$ cat config.mk
export PLATFORM = asap7
export DESIGN_NAME = uart_rx_packer
export DESIGN_NICKNAME = d
export VERILOG_FILES = /design/src/rtl/uart_defines.sv /design/src/rtl/uart_rx_timeout.sv /design/src/rtl/uart_rx_packer.sv
export SDC_FILE = /design/constraint.sdc
export NUM_CORES = 1
export LEC_CHECK = 0
export BUFFER_PORTS_ARGS = -buffer_cell BUFx2_ASAP7_75t_R
export CELL_PAD_IN_SITES_DETAIL_PLACEMENT = 0
export CELL_PAD_IN_SITES_GLOBAL_PLACEMENT = 1
export CORE_MARGIN = 2.5
export CORE_UTILIZATION = 41
export CORNER = BC
export CTS_CLUSTER_SIZE = 24
export DETAILED_ROUTE_END_ITERATION = 8
export PLACE_DENSITY = 0.76
export SLEW_MARGIN = 5
export SYNTH_ARGS = -nofsm -noshare
export SYNTH_HDL_FRONTEND = slang
export SYNTH_SLANG_ARGS = --single-unit
$ cat constraint.sdc
# times in ps, capacitances in fF
create_clock -name clk -period 160 [get_ports clk]
set_clock_uncertainty 5 [all_clocks]
set_input_delay 16 -clock clk [delete_from_list [all_inputs] [get_ports clk]]
set_output_delay 16 -clock clk [all_outputs]
set_load 0.5 [all_outputs]
$ cat src/rtl/uart_defines.sv
// Shared definitions for the UART byte packer: state encoding, word sizing and timeout default.
// The optional inter-byte timeout is enabled by UART_RX_PACK_TIMEOUT_EN.
package uart_defines;

    typedef enum logic {
        ST_IDLE    = 1'b0,
        ST_COLLECT = 1'b1
    } state_e;

    localparam int DEFAULT_TIMEOUT_CYCLES = 1000;

    // LED-path word is half the nominal BYTE count in bits.
    function automatic int word_width(input int byte_cfg);
        return byte_cfg * 8 / 2;
    endfunction

    function automatic int bytes_per_word(input int byte_cfg);
        return (byte_cfg <= 2) ? 1 : byte_cfg / 2;
    endfunction

endpackage

$ cat src/rtl/uart_rx_timeout.sv
// Inter-byte idle counter for the packer; flags expiry while a partial word is held.
// Only instantiated when UART_RX_PACK_TIMEOUT_EN is defined.
module uart_rx_timeout
    import uart_defines::*;
#(
    parameter int TIMEOUT_CYCLES = DEFAULT_TIMEOUT_CYCLES
) (
    input  logic clk,
    input  logic reset,
    input  logic active_i,
    input  logic accept_i,
    output logic expire_o
);

    localparam logic [15:0] LIMIT = 16'(TIMEOUT_CYCLES - 1);

    logic [15:0] cnt_q;

    // An accepted byte in the expiry cycle wins, so expiry is masked by accept.
    assign expire_o = active_i && !accept_i && (cnt_q == LIMIT);

    always_ff @(posedge clk) begin
        if (reset || !active_i || accept_i || expire_o) begin
            cnt_q <= '0;
        end else begin
            cnt_q <= cnt_q + 16'd1;
        end
    end

endmodule

$ cat src/rtl/uart_rx_packer.sv
// Packs received UART bytes little-endian into W-bit words for the LED control stage.
// Define UART_RX_PACK_TIMEOUT_EN to drop partial words after TIMEOUT_CYCLES idle cycles.
module uart_rx_packer
    import uart_defines::*;
#(
    parameter  int BYTE           = 4,
    parameter  int TIMEOUT_CYCLES = DEFAULT_TIMEOUT_CYCLES,
    localparam int W              = word_width(BYTE)
) (
    input  logic         clk,
    input  logic         reset,
    input  logic         rx_valid,
    input  logic [7:0]   rx_data,
    input  logic         rx_error,
    output logic         write_valid,
    output logic [W-1:0] write_data,
    output logic         busy,
    output logic         err_drop,
    output logic         timeout_drop
);

    localparam int N  = bytes_per_word(BYTE);
    localparam int CW = (N > 1) ? $clog2(N) : 1;

    if (BYTE != 1 && BYTE != 2 && BYTE != 4 && BYTE != 8) begin : g_bad_byte
        $error("uart_rx_packer: BYTE must be 1, 2, 4 or 8");
    end
    if (TIMEOUT_CYCLES < 2 || TIMEOUT_CYCLES > 65535) begin : g_bad_timeout
        $error("uart_rx_packer: TIMEOUT_CYCLES must be 2..65535");
    end

    state_e        state_q;
    logic [CW-1:0] count_q;
    logic [W-1:0]  shadow_q;
    logic [W-1:0]  write_data_q;
    logic          write_valid_q;
    logic          err_drop_q;
    logic          timeout_drop_q;

    logic          accept;
    logic          last_byte;
    logic          expire;
    logic [W+7:0]  merge;
    logic [W-1:0]  word_d;

    assign accept    = rx_valid && !rx_error;
    assign last_byte = (count_q == CW'(N - 1));

    // Extra top byte lets BYTE=1 drop rx_data[7:4] by plain truncation.
    always_comb begin
        merge = {8'h00, shadow_q};
        for (int k = 0; k < N; k++) begin
            if (count_q == CW'(k)) begin
                merge[8*k +: 8] = rx_data;
            end
        end
        word_d = merge[W-1:0];
    end

`ifdef UART_RX_PACK_TIMEOUT_EN
    uart_rx_timeout #(
        .TIMEOUT_CYCLES(TIMEOUT_CYCLES)
    ) u_timeout (
        .clk     (clk),
        .reset   (reset),
        .active_i(state_q == ST_COLLECT),
        .accept_i(accept),
        .expire_o(expire)
    );
`else
    assign expire = 1'b0;
`endif

    always_ff @(posedge clk) begin
        if (reset) begin
            state_q        <= ST_IDLE;
            count_q        <= '0;
            shadow_q       <= '0;
            write_data_q   <= '0;
            write_valid_q  <= 1'b0;
            err_drop_q     <= 1'b0;
            timeout_drop_q <= 1'b0;
        end else begin
            write_valid_q  <= 1'b0;
            err_drop_q     <= 1'b0;
            timeout_drop_q <= 1'b0;
            if (state_q == ST_COLLECT && rx_error) begin
                err_drop_q <= 1'b1;
                state_q    <= ST_IDLE;
                count_q    <= '0;
                shadow_q   <= '0;
            end else if (accept) begin
                if (last_byte) begin
                    write_data_q  <= word_d;
                    write_valid_q <= 1'b1;
                    state_q       <= ST_IDLE;
                    count_q       <= '0;
                    shadow_q      <= '0;
                end else begin
                    shadow_q <= word_d;
                    count_q  <= count_q + 1'b1;
                    state_q  <= ST_COLLECT;
                end
            end else if (state_q == ST_COLLECT && expire) begin
                timeout_drop_q <= 1'b1;
                state_q        <= ST_IDLE;
                count_q        <= '0;
                shadow_q       <= '0;
            end
        end
    end

    assign write_valid  = write_valid_q;
    assign write_data   = write_data_q;
    assign busy         = (state_q == ST_COLLECT);
    assign err_drop     = err_drop_q;
    assign timeout_drop = timeout_drop_q;

endmodule

**Word level (Yosys, flattened, before mapping)**

Cells that the tools add are included.

- Word-level logic and storage cells: 25
- Memory bits (writable): 0
- Bits in latches: 0
- Output and inout port bits: 20
- Register bits: 36
- Memory bits (read-only): 0
- Memories: 0
- Input bits: 12

- $add $sub $neg: 1
- Equal/unequal tests: 0
- Multipliers: 0
- Shift-type cells: 0
- Muxes and demuxes: 10
- Bitwise gates (word level): 2
- Divide/modulo/power cells: 0
- $lt $le $gt $ge: 0
- Reduce and logical (&&, ||, !) cells: 6

Operators by type and width:

| operator | count |
|---|---|
| 16-bit two-way mux | 2 |
| 8-bit two-way mux | 2 |
| 1-bit two-way mux | 6 |
| 3-bit AND reduction | 1 |
| 3-bit OR reduction | 1 |
| 1-bit logical AND | 2 |
| 1-bit inverter | 2 |
| 2-bit OR reduction | 1 |
| 1-bit adder (second input constant) | 1 |
| 1-bit zero test | 1 |

**Logic depth before layout (Yosys ltp)**

Gate-level depths: netlist of run 1.

- Depth after elaboration: 4
- Gate-level depth with buffers: 6
- Mapped depth without buffers: 3

**Least setup slack after synthesis of run 1**

No wires, ideal clock.

- Kind: flip-flop to flip-flop
- From: reg state_q (netlist: busy)
- To: reg write_data_q[15] (netlist: write_data[15])
- Setup slack: 15.0 ps
- Arrival time: 125.0 ps
- Path buffers: 1
- Period minus slack after synthesis: 145.0 ps
- Required time: 140.0 ps
- Stages on the path, launching flop included: 5
- Library setup time: 15.0 ps
- Cell sequence: DFFHQNx1 -> INVx1 -> BUFx3 -> AND5x1 -> AO21x2

- Word-level cells in the longest chain between the ends: 3

RTL lines:

| what | line | text |
|---|---|---|
| start: declaration | uart_rx_packer.sv:32 | `state_e state_q;` |
| start signal: assignment | uart_rx_packer.sv:76 | `state_q <= ST_IDLE;` |
| start signal: assignment | uart_rx_packer.sv:89 | `state_q <= ST_IDLE;` |
| start signal: assignment | uart_rx_packer.sv:96 | `state_q <= ST_IDLE;` |
| 1-bit logical AND | uart_rx_packer.sv:87 | `if (state_q == ST_COLLECT && rx_error) begin` |
| 1-bit inverter (no line) | -- |  |
| 3-bit AND reduction (no line) | -- |  |
| end signal: assignment | uart_rx_packer.sv:94 | `write_data_q <= word_d;` |
| end: declaration | uart_rx_packer.sv:35 | `logic [W-1:0] write_data_q;` |

Every way passes these cells.
A chain may end at the register's enable or synchronous reset.

**Worst setup path in the final report of run 1**

- From: reg state_q (netlist: busy)
- To: out busy

RTL lines:

| what | line | text |
|---|---|---|
| end: declaration | uart_rx_packer.sv:17 | `output logic busy,` |

No word-level cell between the ends.

==> impl_metrics.tcl, run 1 <==
set metrics [dict create \
    intPower_mw 0.364 \
    first_iter_violations 37 \
    insertedDiodeCount 0 \
    cp-start-kind "flip-flop" \
    yosys.area.top_type_share 0.424 \
    p_leak_nw 13.5 \
    first_global_vias 1347 \
    dpl_cell_area_um2 21.6 \
    dieArea_um2 138 \
    synth_top_cells_by_area "DFFHQNx1 42%, AOI211x1 7.5%, NOR2x1 7.1%" \
    vias_per_cell 5.80 \
    timing.final.max_slew_violations 0 \
    rsz0062_at_grt "no" \
    cts_max_level 1 \
    wl_per_cell_um 1.75 \
    fin_crit_ps 155 \
    fin_tns_setup_ps 0 \
    cpPeakStageDelay_ps 44 \
    rows 24 \
    cts_buffers 3 \
    worstHoldStart "reset" \
    synthCells 144 \
    hp-class "input port to flip-flop" \
    cp-end-kind "output pin" \
    routabilityCongestion 0.482 \
    peakVddDrop_mv 3.65 \
    tightest_slew_ps 47.9 \
    pre_cts_ws_ps 18.4 \
    period_share 0.970 \
    synthDistinctLibCells 21 \
    dr.pass1.iters 3 \
    syn_area_um2 18.6 \
    core_um2 43.0 \
    comb_power_share 0.141 \
    clock-sinks 27 \
    rr_startpoint "busy" \
    initial_core_util 0.432 \
    cp-startpoint "busy" \
    cts_tree "done" \
    yosys_register_bits 27 \
    maxCapViolations 0 \
    pwr-share-clk 0.304 \
    clk_pin_slew_ps 34 \
    numPortBuffers 30 \
    critPathMaxFanout 14 \
    syn_to_final_growth_pct 25.0 \
    drt_wl_total_um 413 \
    dieWidth_um 11.7 \
    critPathRequiredTime_ps 139 \
    route.detailed.drc 0 \
    powerDensity_nw_per_um2 20900 \
    crit_slowest_cell "DFFHQNx1" \
    cts_buffer_depth 2 \
    status "finished clean" \
    final_cell_area_um2 23.2 \
    synth.largest_area_cell "DFFHQNx1" \
    grt_max_degree 27 \
    clock_latency_ps 38 \
    overflow 0 \
    ios 32 \
    async_reset_ff_frac 0 \
    fmax_mhz 6440 \
    seqPwrFrac 0.554 \
    yosys_most_used_dff "DFFHQNx1" \
    grt_first_pass_wirelength_um 668 \
    fin_nets 201 \
    via_count 1369 \
    power_mw 0.485 \
    setup_viol 0 \
    yosys_warnings 1 \
    ant_nets 0 \
    synthTopCellsByCount "27 x DFFHQNx1, 27 x INVx1, 15 x NOR2x1" \
    arrival_ps 134 \
    p_sw_frac 0.248 \
    synth_nets 156 \
    syn_avg_cell_area_um2 0.129 \
    die_h_um 11.7 \
    p_switching_mw 0.120 \
    hpwlAfterDp_um 317 \
    slew_headroom 0.850 \
    fin_ws_ps 4.81 \
    r2r_setup_slack_ps 15 \
    drive_gt1_frac 0.383 \
    crit_chain "INVx1 -> BUFx6f -> BUFx2" \
    hold_violations 0 \
    grtUsageTotal 0.0379 \
    seq_area_frac_synth 0.424 \
    worstSetupPathType "flip-flop to output pin" \
    fillCellCount 236 \
    cts-root-buf "BUFx2" \
]
-- power groups by stage --
stage          logic [mW]  registers (mW)  clock network (mW)
6_report           0.0686           0.269               0.147
5_1_grt            0.0724           0.269               0.158
3_3_place_gp       0.0586           0.279                   0
2_1_floorplan      0.0459           0.278                   0
4_1_cts            0.0687           0.269               0.149
3_5_place_dp       0.0596           0.279                   0
-- kinds of logic (layout without fill, tap and decap cells) --
group | after synthesis | in the layout | share of synthesized area
simple gates | 48 | 48 | 0.254
buf+inv | 45 | 89 | 0.155
flops | 27 | 27 | 0.424
compound gates | 22 | 22 | 0.155
other cells | 1 | 1 | 0.00235
xor+xnor | 1 | 1 | 0.00863
-- cells in the final DEF (no fill, tap or decap) --
cell type and count:
BUFx2 48, INVx1 27, DFFHQNx1 27, NOR2x1 15, AND4x1 11, AND5x1 11
BUFx3 9, AOI211x1 8, AO21x2 8, OR3x1 5, AO32x1 5, OR4x1 3
AND3x1 2, BUFx6f 2, INVx3 1, INVx2 1, XOR2x2 1, AND2x2 1
AO21x1 1, TIELOx1 1, BUFx12 1
-- flip-flops by register name (all words and copies together) (netlist names) --
register,flops
busy,1
err_drop,1
shadow_q,8
write_data,16
write_valid,1
-- layout make-up --
type / instances / area (um^2) / area share
flip-flops and latches: 27 / 7.87 / 0.339
multi-input cells: 71 / 7.77 / 0.335
repair buffers: 56 / 4.36 / 0.188
well taps: 48 / 1.40 / 0.0603
inverters: 29 / 1.31 / 0.0565
clock buffers: 4 / 0.452 / 0.0195
tie cells: 1 / 0.0437 / 0.00188
-- critical path, delay by kind of cell (launching register included) --
family | cells | cell delay (ps)
buffers and inverters | 3 | 51
flip-flops | 1 | 44
-- what timing repair did --
item / CTS / global route
hold endpoints to repair: 17 / 0
hold buffers: 15 / 0
setup endpoints to repair: 1 / 0
gates resized for setup: 0 / 0
setup buffers: 1 / 0
-- worst paths after layout --
path              endpoint  depth (start not counted)
max                   busy                          3
min reg2reg  write_data[5]                          1
max reg2reg  write_data[1]                          4
min          write_data[7]                          3
-- through the flow --
stage,hold slack [ps],util,cells
final,4.44,0.539,236
after global routing,4.50,0.539,236
after CTS,2.85,0.539,236
after detailed placement,29.8,0.501,216
after global placement,29.6,0.501,216
after floorplan,16.2,-,144
-- metal layers --
metal,part of all wire,GRT usage,up-vias,routed length (um)
M1,-,-,580,-
M2,0.37,0.0784,705,154
M3,0.51,0.0775,60,212
M7,0,0,-,0
M4,0.063,0.0146,24,26
M5,0.046,0.0125,0,19
M6,0,0,0,0
Note: power is estimated with default switching activity, not from simulation.
==> inputs of run 2 (changes only) <==
--- a/config.mk
+++ b/config.mk
@@ -14,6 +14,7 @@
 export CTS_CLUSTER_SIZE = 24
 export DETAILED_ROUTE_END_ITERATION = 8
 export PLACE_DENSITY = 0.76
+export REMOVE_ABC_BUFFERS = 1
 export SLEW_MARGIN = 5
 export SYNTH_ARGS = -nofsm -noshare
 export SYNTH_HDL_FRONTEND = slang
==> run 2 against run 1 <==
Against the previous run: worst hold slack got worse by 1.7 ps; sequential share of layout area is 0.23 points lower; maximum frequency grew 4.5%; sequential power is essentially flat; wire length fell by 6.8%; die area is the same; cell count unchanged; critical path depth unchanged; clock power rose by 31%; non-clock buffer count unchanged; total power grew 8.9%; register-to-register slack better by 4 ps.
==> impl_metrics.tcl, run 2 (synthesis results as in run 1) <==
set metrics [dict create \
    cp-start-kind "flip-flop" \
    initial_core_util 0.432 \
    clock_latency_ps 38 \
    final_cell_mix "47 x BUFx2, 27 x INVx1, 27 x DFFHQNx1" \
    comb_power_share 0.128 \
    cts-root-buf "BUFx2" \
    wl_m4_um 30 \
    dieWidth_um 11.7 \
    grt_first_pass_wirelength_um 621 \
    ios 32 \
    route.detailed.drc 0 \
    postCtsSetupBuffers 0 \
    maxCapViolations 0 \
    cts_max_level 1 \
    pre_cts_ws_ps 22.3 \
    rr_startpoint "busy" \
    insertedDiodeCount 0 \
    worstHoldStart "rx_error" \
    p_leak_nw 13.6 \
    numPortBuffers 30 \
    tightest_slew_ps 44.2 \
    hold_depth 4 \
    powerDensity_nw_per_um2 22600 \
    ant_nets 0 \
    arrival_ps 128 \
    rr_endpoint "write_data[3]" \
    m2_length_um 139 \
    syn_to_final_growth_pct 25.8 \
    timing.final.max_slew_violations 0 \
    dr.pass1.iters 2 \
    hp-class "input port to flip-flop" \
    period_share 0.928 \
    routabilityCongestion 0.483 \
    worstSetupPathType "flip-flop to output pin" \
    fin_nets 201 \
    drt_wl_total_um 385 \
    peakVddDrop_mv 7.19 \
    cp-end-kind "output pin" \
    intPower_mw 0.405 \
    p_sw_frac 0.232 \
    fmax_mhz 6730 \
    setup_viol 0 \
    die_h_um 11.7 \
    grt_max_degree 20 \
    first_iter_violations 36 \
    hpwlAfterDp_um 302 \
    r2r_setup_slack_ps 19 \
    dieArea_um2 138 \
    fin_ws_ps 11.5 \
    via_count 1376 \
    cts_tree "done" \
    m3WireLength_um 194 \
    slew_headroom 0.862 \
    rr_worst_depth 4 \
    critPathMaxFanout 5 \
    vias_per_cell 5.83 \
    wl_per_cell_um 1.63 \
    final_common_cell "BUFx2" \
    cts_buffer_depth 2 \
    rows 24 \
    overflow 0 \
    core_um2 43.0 \
    pwr-share-clk 0.363 \
    cts_buffers 3 \
    rsz0062_at_grt "no" \
    fin_crit_ps 149 \
    p_switching_mw 0.123 \
    status "finished clean" \
    clock-sinks 27 \
    seqPwrFrac 0.509 \
    grtUsageTotal 0.0342 \
    critPathRequiredTime_ps 139 \
    clk_pin_slew_ps 36 \
    first_global_vias 1316 \
    largest_register_ffs 16 \
    drive_gt1_frac 0.383 \
    hold_violations 0 \
    min_to "write_valid" \
    power_mw 0.528 \
]
run 2: cell types whose count changed in the layout (fill, tap and decap cells not counted):
cell / change
BUFx3: +2
BUFx2: -1
BUFx6f: -1
BUFx12: -1
BUFx24: +1
run 2: worst max-delay path by stage:
stage                     from        endpoint  slack (ps)  cells past startpoint
final                     busy            busy          11                      3
after global routing      busy            busy           7                      3
after CTS                 busy            busy          11                      3
after detailed placement  busy  write_data[14]          22                      4
after global placement    busy  write_data[11]          24                      4
after floorplan           busy  write_data[10]         -10                      3
run 2: worst max-delay path: stages, from the launching register on:
cell      delay [ps]
DFFHQNx1          46
INVx1             12
BUFx3             17
BUFx2             14
run 2: layout make-up:
class                           count  area (um^2)
Sequential cell                    27         7.87
Multi-Input combinational cell     71         7.77
Tie cell                            1       0.0437
Tap cell                           48         1.40
Fill cell                         254         19.7
Clock buffer                        4        0.656
Timing Repair Buffer               56         4.32
Inverter                           29         1.31
run 2: stage by stage:
stage | hold WS, ps | util | cell area [um^2] | std cells | TNS (ps)
6_report | 2.70 | 0.543 | 23.4 | 236 | 0
5_1_grt | 2.22 | 0.543 | 23.4 | 236 | 0
4_1_cts | 2.64 | 0.543 | 23.4 | 236 | 0
3_5_place_dp | 29.1 | 0.504 | 21.7 | 218 | 0
3_3_place_gp | 29.2 | 0.504 | 21.7 | 218 | 0
2_1_floorplan | 6.26 | - | 17.0 | 128 | -78.1
run 2: layer usage:
layer	global-route usage	share of wire
M2	0.0650	0.36
M3	0.0719	0.50
M4	0.0123	0.078
M5	0.0161	0.055
M6	0	0
M7	0	0
run 2: power groups by stage:
stage | Sequential (mW) | Clock [mW] | Combinational [mW]
global placement | 0.278 | 0 | 0.0599
detailed placement | 0.278 | 0 | 0.0605
floorplan | 0.279 | 0 | 0.0250
CTS | 0.269 | 0.193 | 0.0681
global route | 0.269 | 0.200 | 0.0710
finish | 0.269 | 0.192 | 0.0675
run 2: timing repair:
action | in CTS | in global routing
resized for setup | 0 | 0
hold buffers | 14 | 0
endpoints found under the hold margin | 14 | 0
==> inputs of run 3 (changes only) <==
--- a/config.mk
+++ b/config.mk
@@ -5,7 +5,7 @@
 export SDC_FILE = /design/constraint.sdc
 export NUM_CORES = 1
 export LEC_CHECK = 0
-export BUFFER_PORTS_ARGS = -buffer_cell BUFx2_ASAP7_75t_R
+export BUFFER_PORTS_ARGS = -buffer_cell BUFx4_ASAP7_75t_R
 export CELL_PAD_IN_SITES_DETAIL_PLACEMENT = 0
 export CELL_PAD_IN_SITES_GLOBAL_PLACEMENT = 1
 export CORE_MARGIN = 2.5
==> run 3 against run 2 <==
Against the previous run: first-iteration DRC count decreased by 50%; global-route usage increased by 0.067 points; setup slack got worse by 5.1 ps; cell area grew 2.0%; highest routed layer unchanged.
==> impl_metrics.tcl, run 3 (synthesis results as in run 1) <==
set metrics [dict create \
    status "finished clean" \
    via_count 1412 \
    p_sw_frac 0.232 \
    p_switching_mw 0.123 \
    setup_viol 0 \
    cts_buffer_depth 2 \
    wl_per_cell_um 1.68 \
    overflow 0 \
    final_cell_mix "30 x BUFx4, 27 x INVx1, 26 x DFFHQNx1" \
    drive_gt1_frac 0.372 \
    peakVddDrop_mv 5.72 \
    dr.pass1.iters 2 \
    cp-startpoint "busy" \
    power_mw 0.532 \
    first_global_vias 1260 \
    dieWidth_um 11.7 \
    tightest_slew_ps 43.3 \
    rows 24 \
    hpwlAfterDp_um 294 \
    die_h_um 11.7 \
    cts_tree "done" \
    hold_violations 0 \
    clk_pin_slew_ps 37 \
    hp-class "input port to flip-flop" \
    numPortBuffers 30 \
    maxCapViolations 0 \
    powerDensity_nw_per_um2 22300 \
    worstSetupPathType "flip-flop to output pin" \
    fin_hold_ws_ps 1.46 \
    intPower_mw 0.409 \
    critPathRequiredTime_ps 139 \
    worstHoldStart "rx_data[2]" \
    arrival_ps 133 \
    fmax_mhz 6510 \
    drt_wl_total_um 389 \
    p_leak_nw 14.5 \
    vias_per_cell 6.11 \
    grtUsageTotal 0.0348 \
    route.detailed.drc 0 \
    critPathMaxFanout 5 \
    timing.final.max_slew_violations 0 \
    comb_power_share 0.133 \
    clock_latency_ps 39 \
    cts_max_level 1 \
    period_share 0.960 \
    clock-sinks 27 \
    fin_crit_ps 154 \
    fillCellCount 235 \
    grt_max_degree 28 \
    slew_headroom 0.865 \
    cp-start-kind "flip-flop" \
    initial_core_util 0.432 \
    cp-end-kind "output pin" \
    final_common_cell "BUFx4" \
    fin_nets 196 \
    cts-root-buf "BUFx2" \
    core_um2 43.0 \
    insertedDiodeCount 0 \
    rsz0062_at_grt "no" \
    seqPwrFrac 0.505 \
    ant_nets 0 \
    first_iter_violations 18 \
    dieArea_um2 138 \
    syn_to_final_growth_pct 28.3 \
    rr_startpoint "busy" \
    pwr-share-clk 0.362 \
    grt_first_pass_wirelength_um 617 \
    cts_buffers 3 \
    ios 32 \
    largest_register_ffs 16 \
    routabilityCongestion 0.488 \
]
==> run 3: per-stage QoR <==
stage          cell area [um^2]  TNS (ps)  std cells  worst slack, ps  utilization
5_1_grt                    23.8         0        231             1.56        0.554
2_1_floorplan              17.0     -78.1        128            -9.76            -
4_1_cts                    23.6         0        228             3.48        0.548
6_report                   23.8         0        231             6.42        0.554
3_3_place_gp               22.2         0        215             19.5        0.517
3_5_place_dp               22.2         0        215             17.7        0.517
==> run 3: routing by layer <==
layer	up-vias	global-route usage	wire length [um]
M2	730	0.0742	147
M1	570	-	-
M7	-	0	0
M5	0	0.0206	28
M3	88	0.0641	180
M4	24	0.0114	32
M6	0	0	0
==> run 3: critical path, cell delays in order (launching register included) <==
cell and delay [ps]:
DFFHQNx2 48, INVx1 11, BUFx3 17, BUFx4 18
==> run 3: path summary, 6_finish.rpt <==
| path | endpoint | slack, ps | cells past startpoint |
|---|---|---|---|
| hold reg to reg | write_data[7] | 37 | 1 |
| hold / removal | shadow_q[2] | 1 | 3 |
| setup / recovery | busy | 6 | 3 |
| setup reg to reg | write_data[13] | 20 | 5 |
==> run 3: repair_timing <==
item                                    CTS  global route
endpoints found under the setup margin    1             1
setup buffers                             1             2
hold endpoints to repair                  8             1
gates resized for setup                   1             0
hold buffers                              8             1
==> run 3: cell type report <==
type,instances,area (um^2),share of cell area
clock buffers,4,0.656,0.0275
inverters,29,1.31,0.0550
multi-input cells,71,7.77,0.326
flip-flops and latches,27,7.89,0.331
well taps,48,1.40,0.0587
tie cells,1,0.0437,0.00183
repair buffers,51,4.77,0.200
==> run 3: power groups by stage <==
stage / clock (mW) / combinational, mW / sequential, mW
CTS: 0.196 / 0.0693 / 0.269
global route: 0.201 / 0.0744 / 0.269
finish: 0.193 / 0.0709 / 0.269
global placement: 0 / 0.0632 / 0.279
floorplan: 0 / 0.0250 / 0.279
detailed placement: 0 / 0.0634 / 0.279
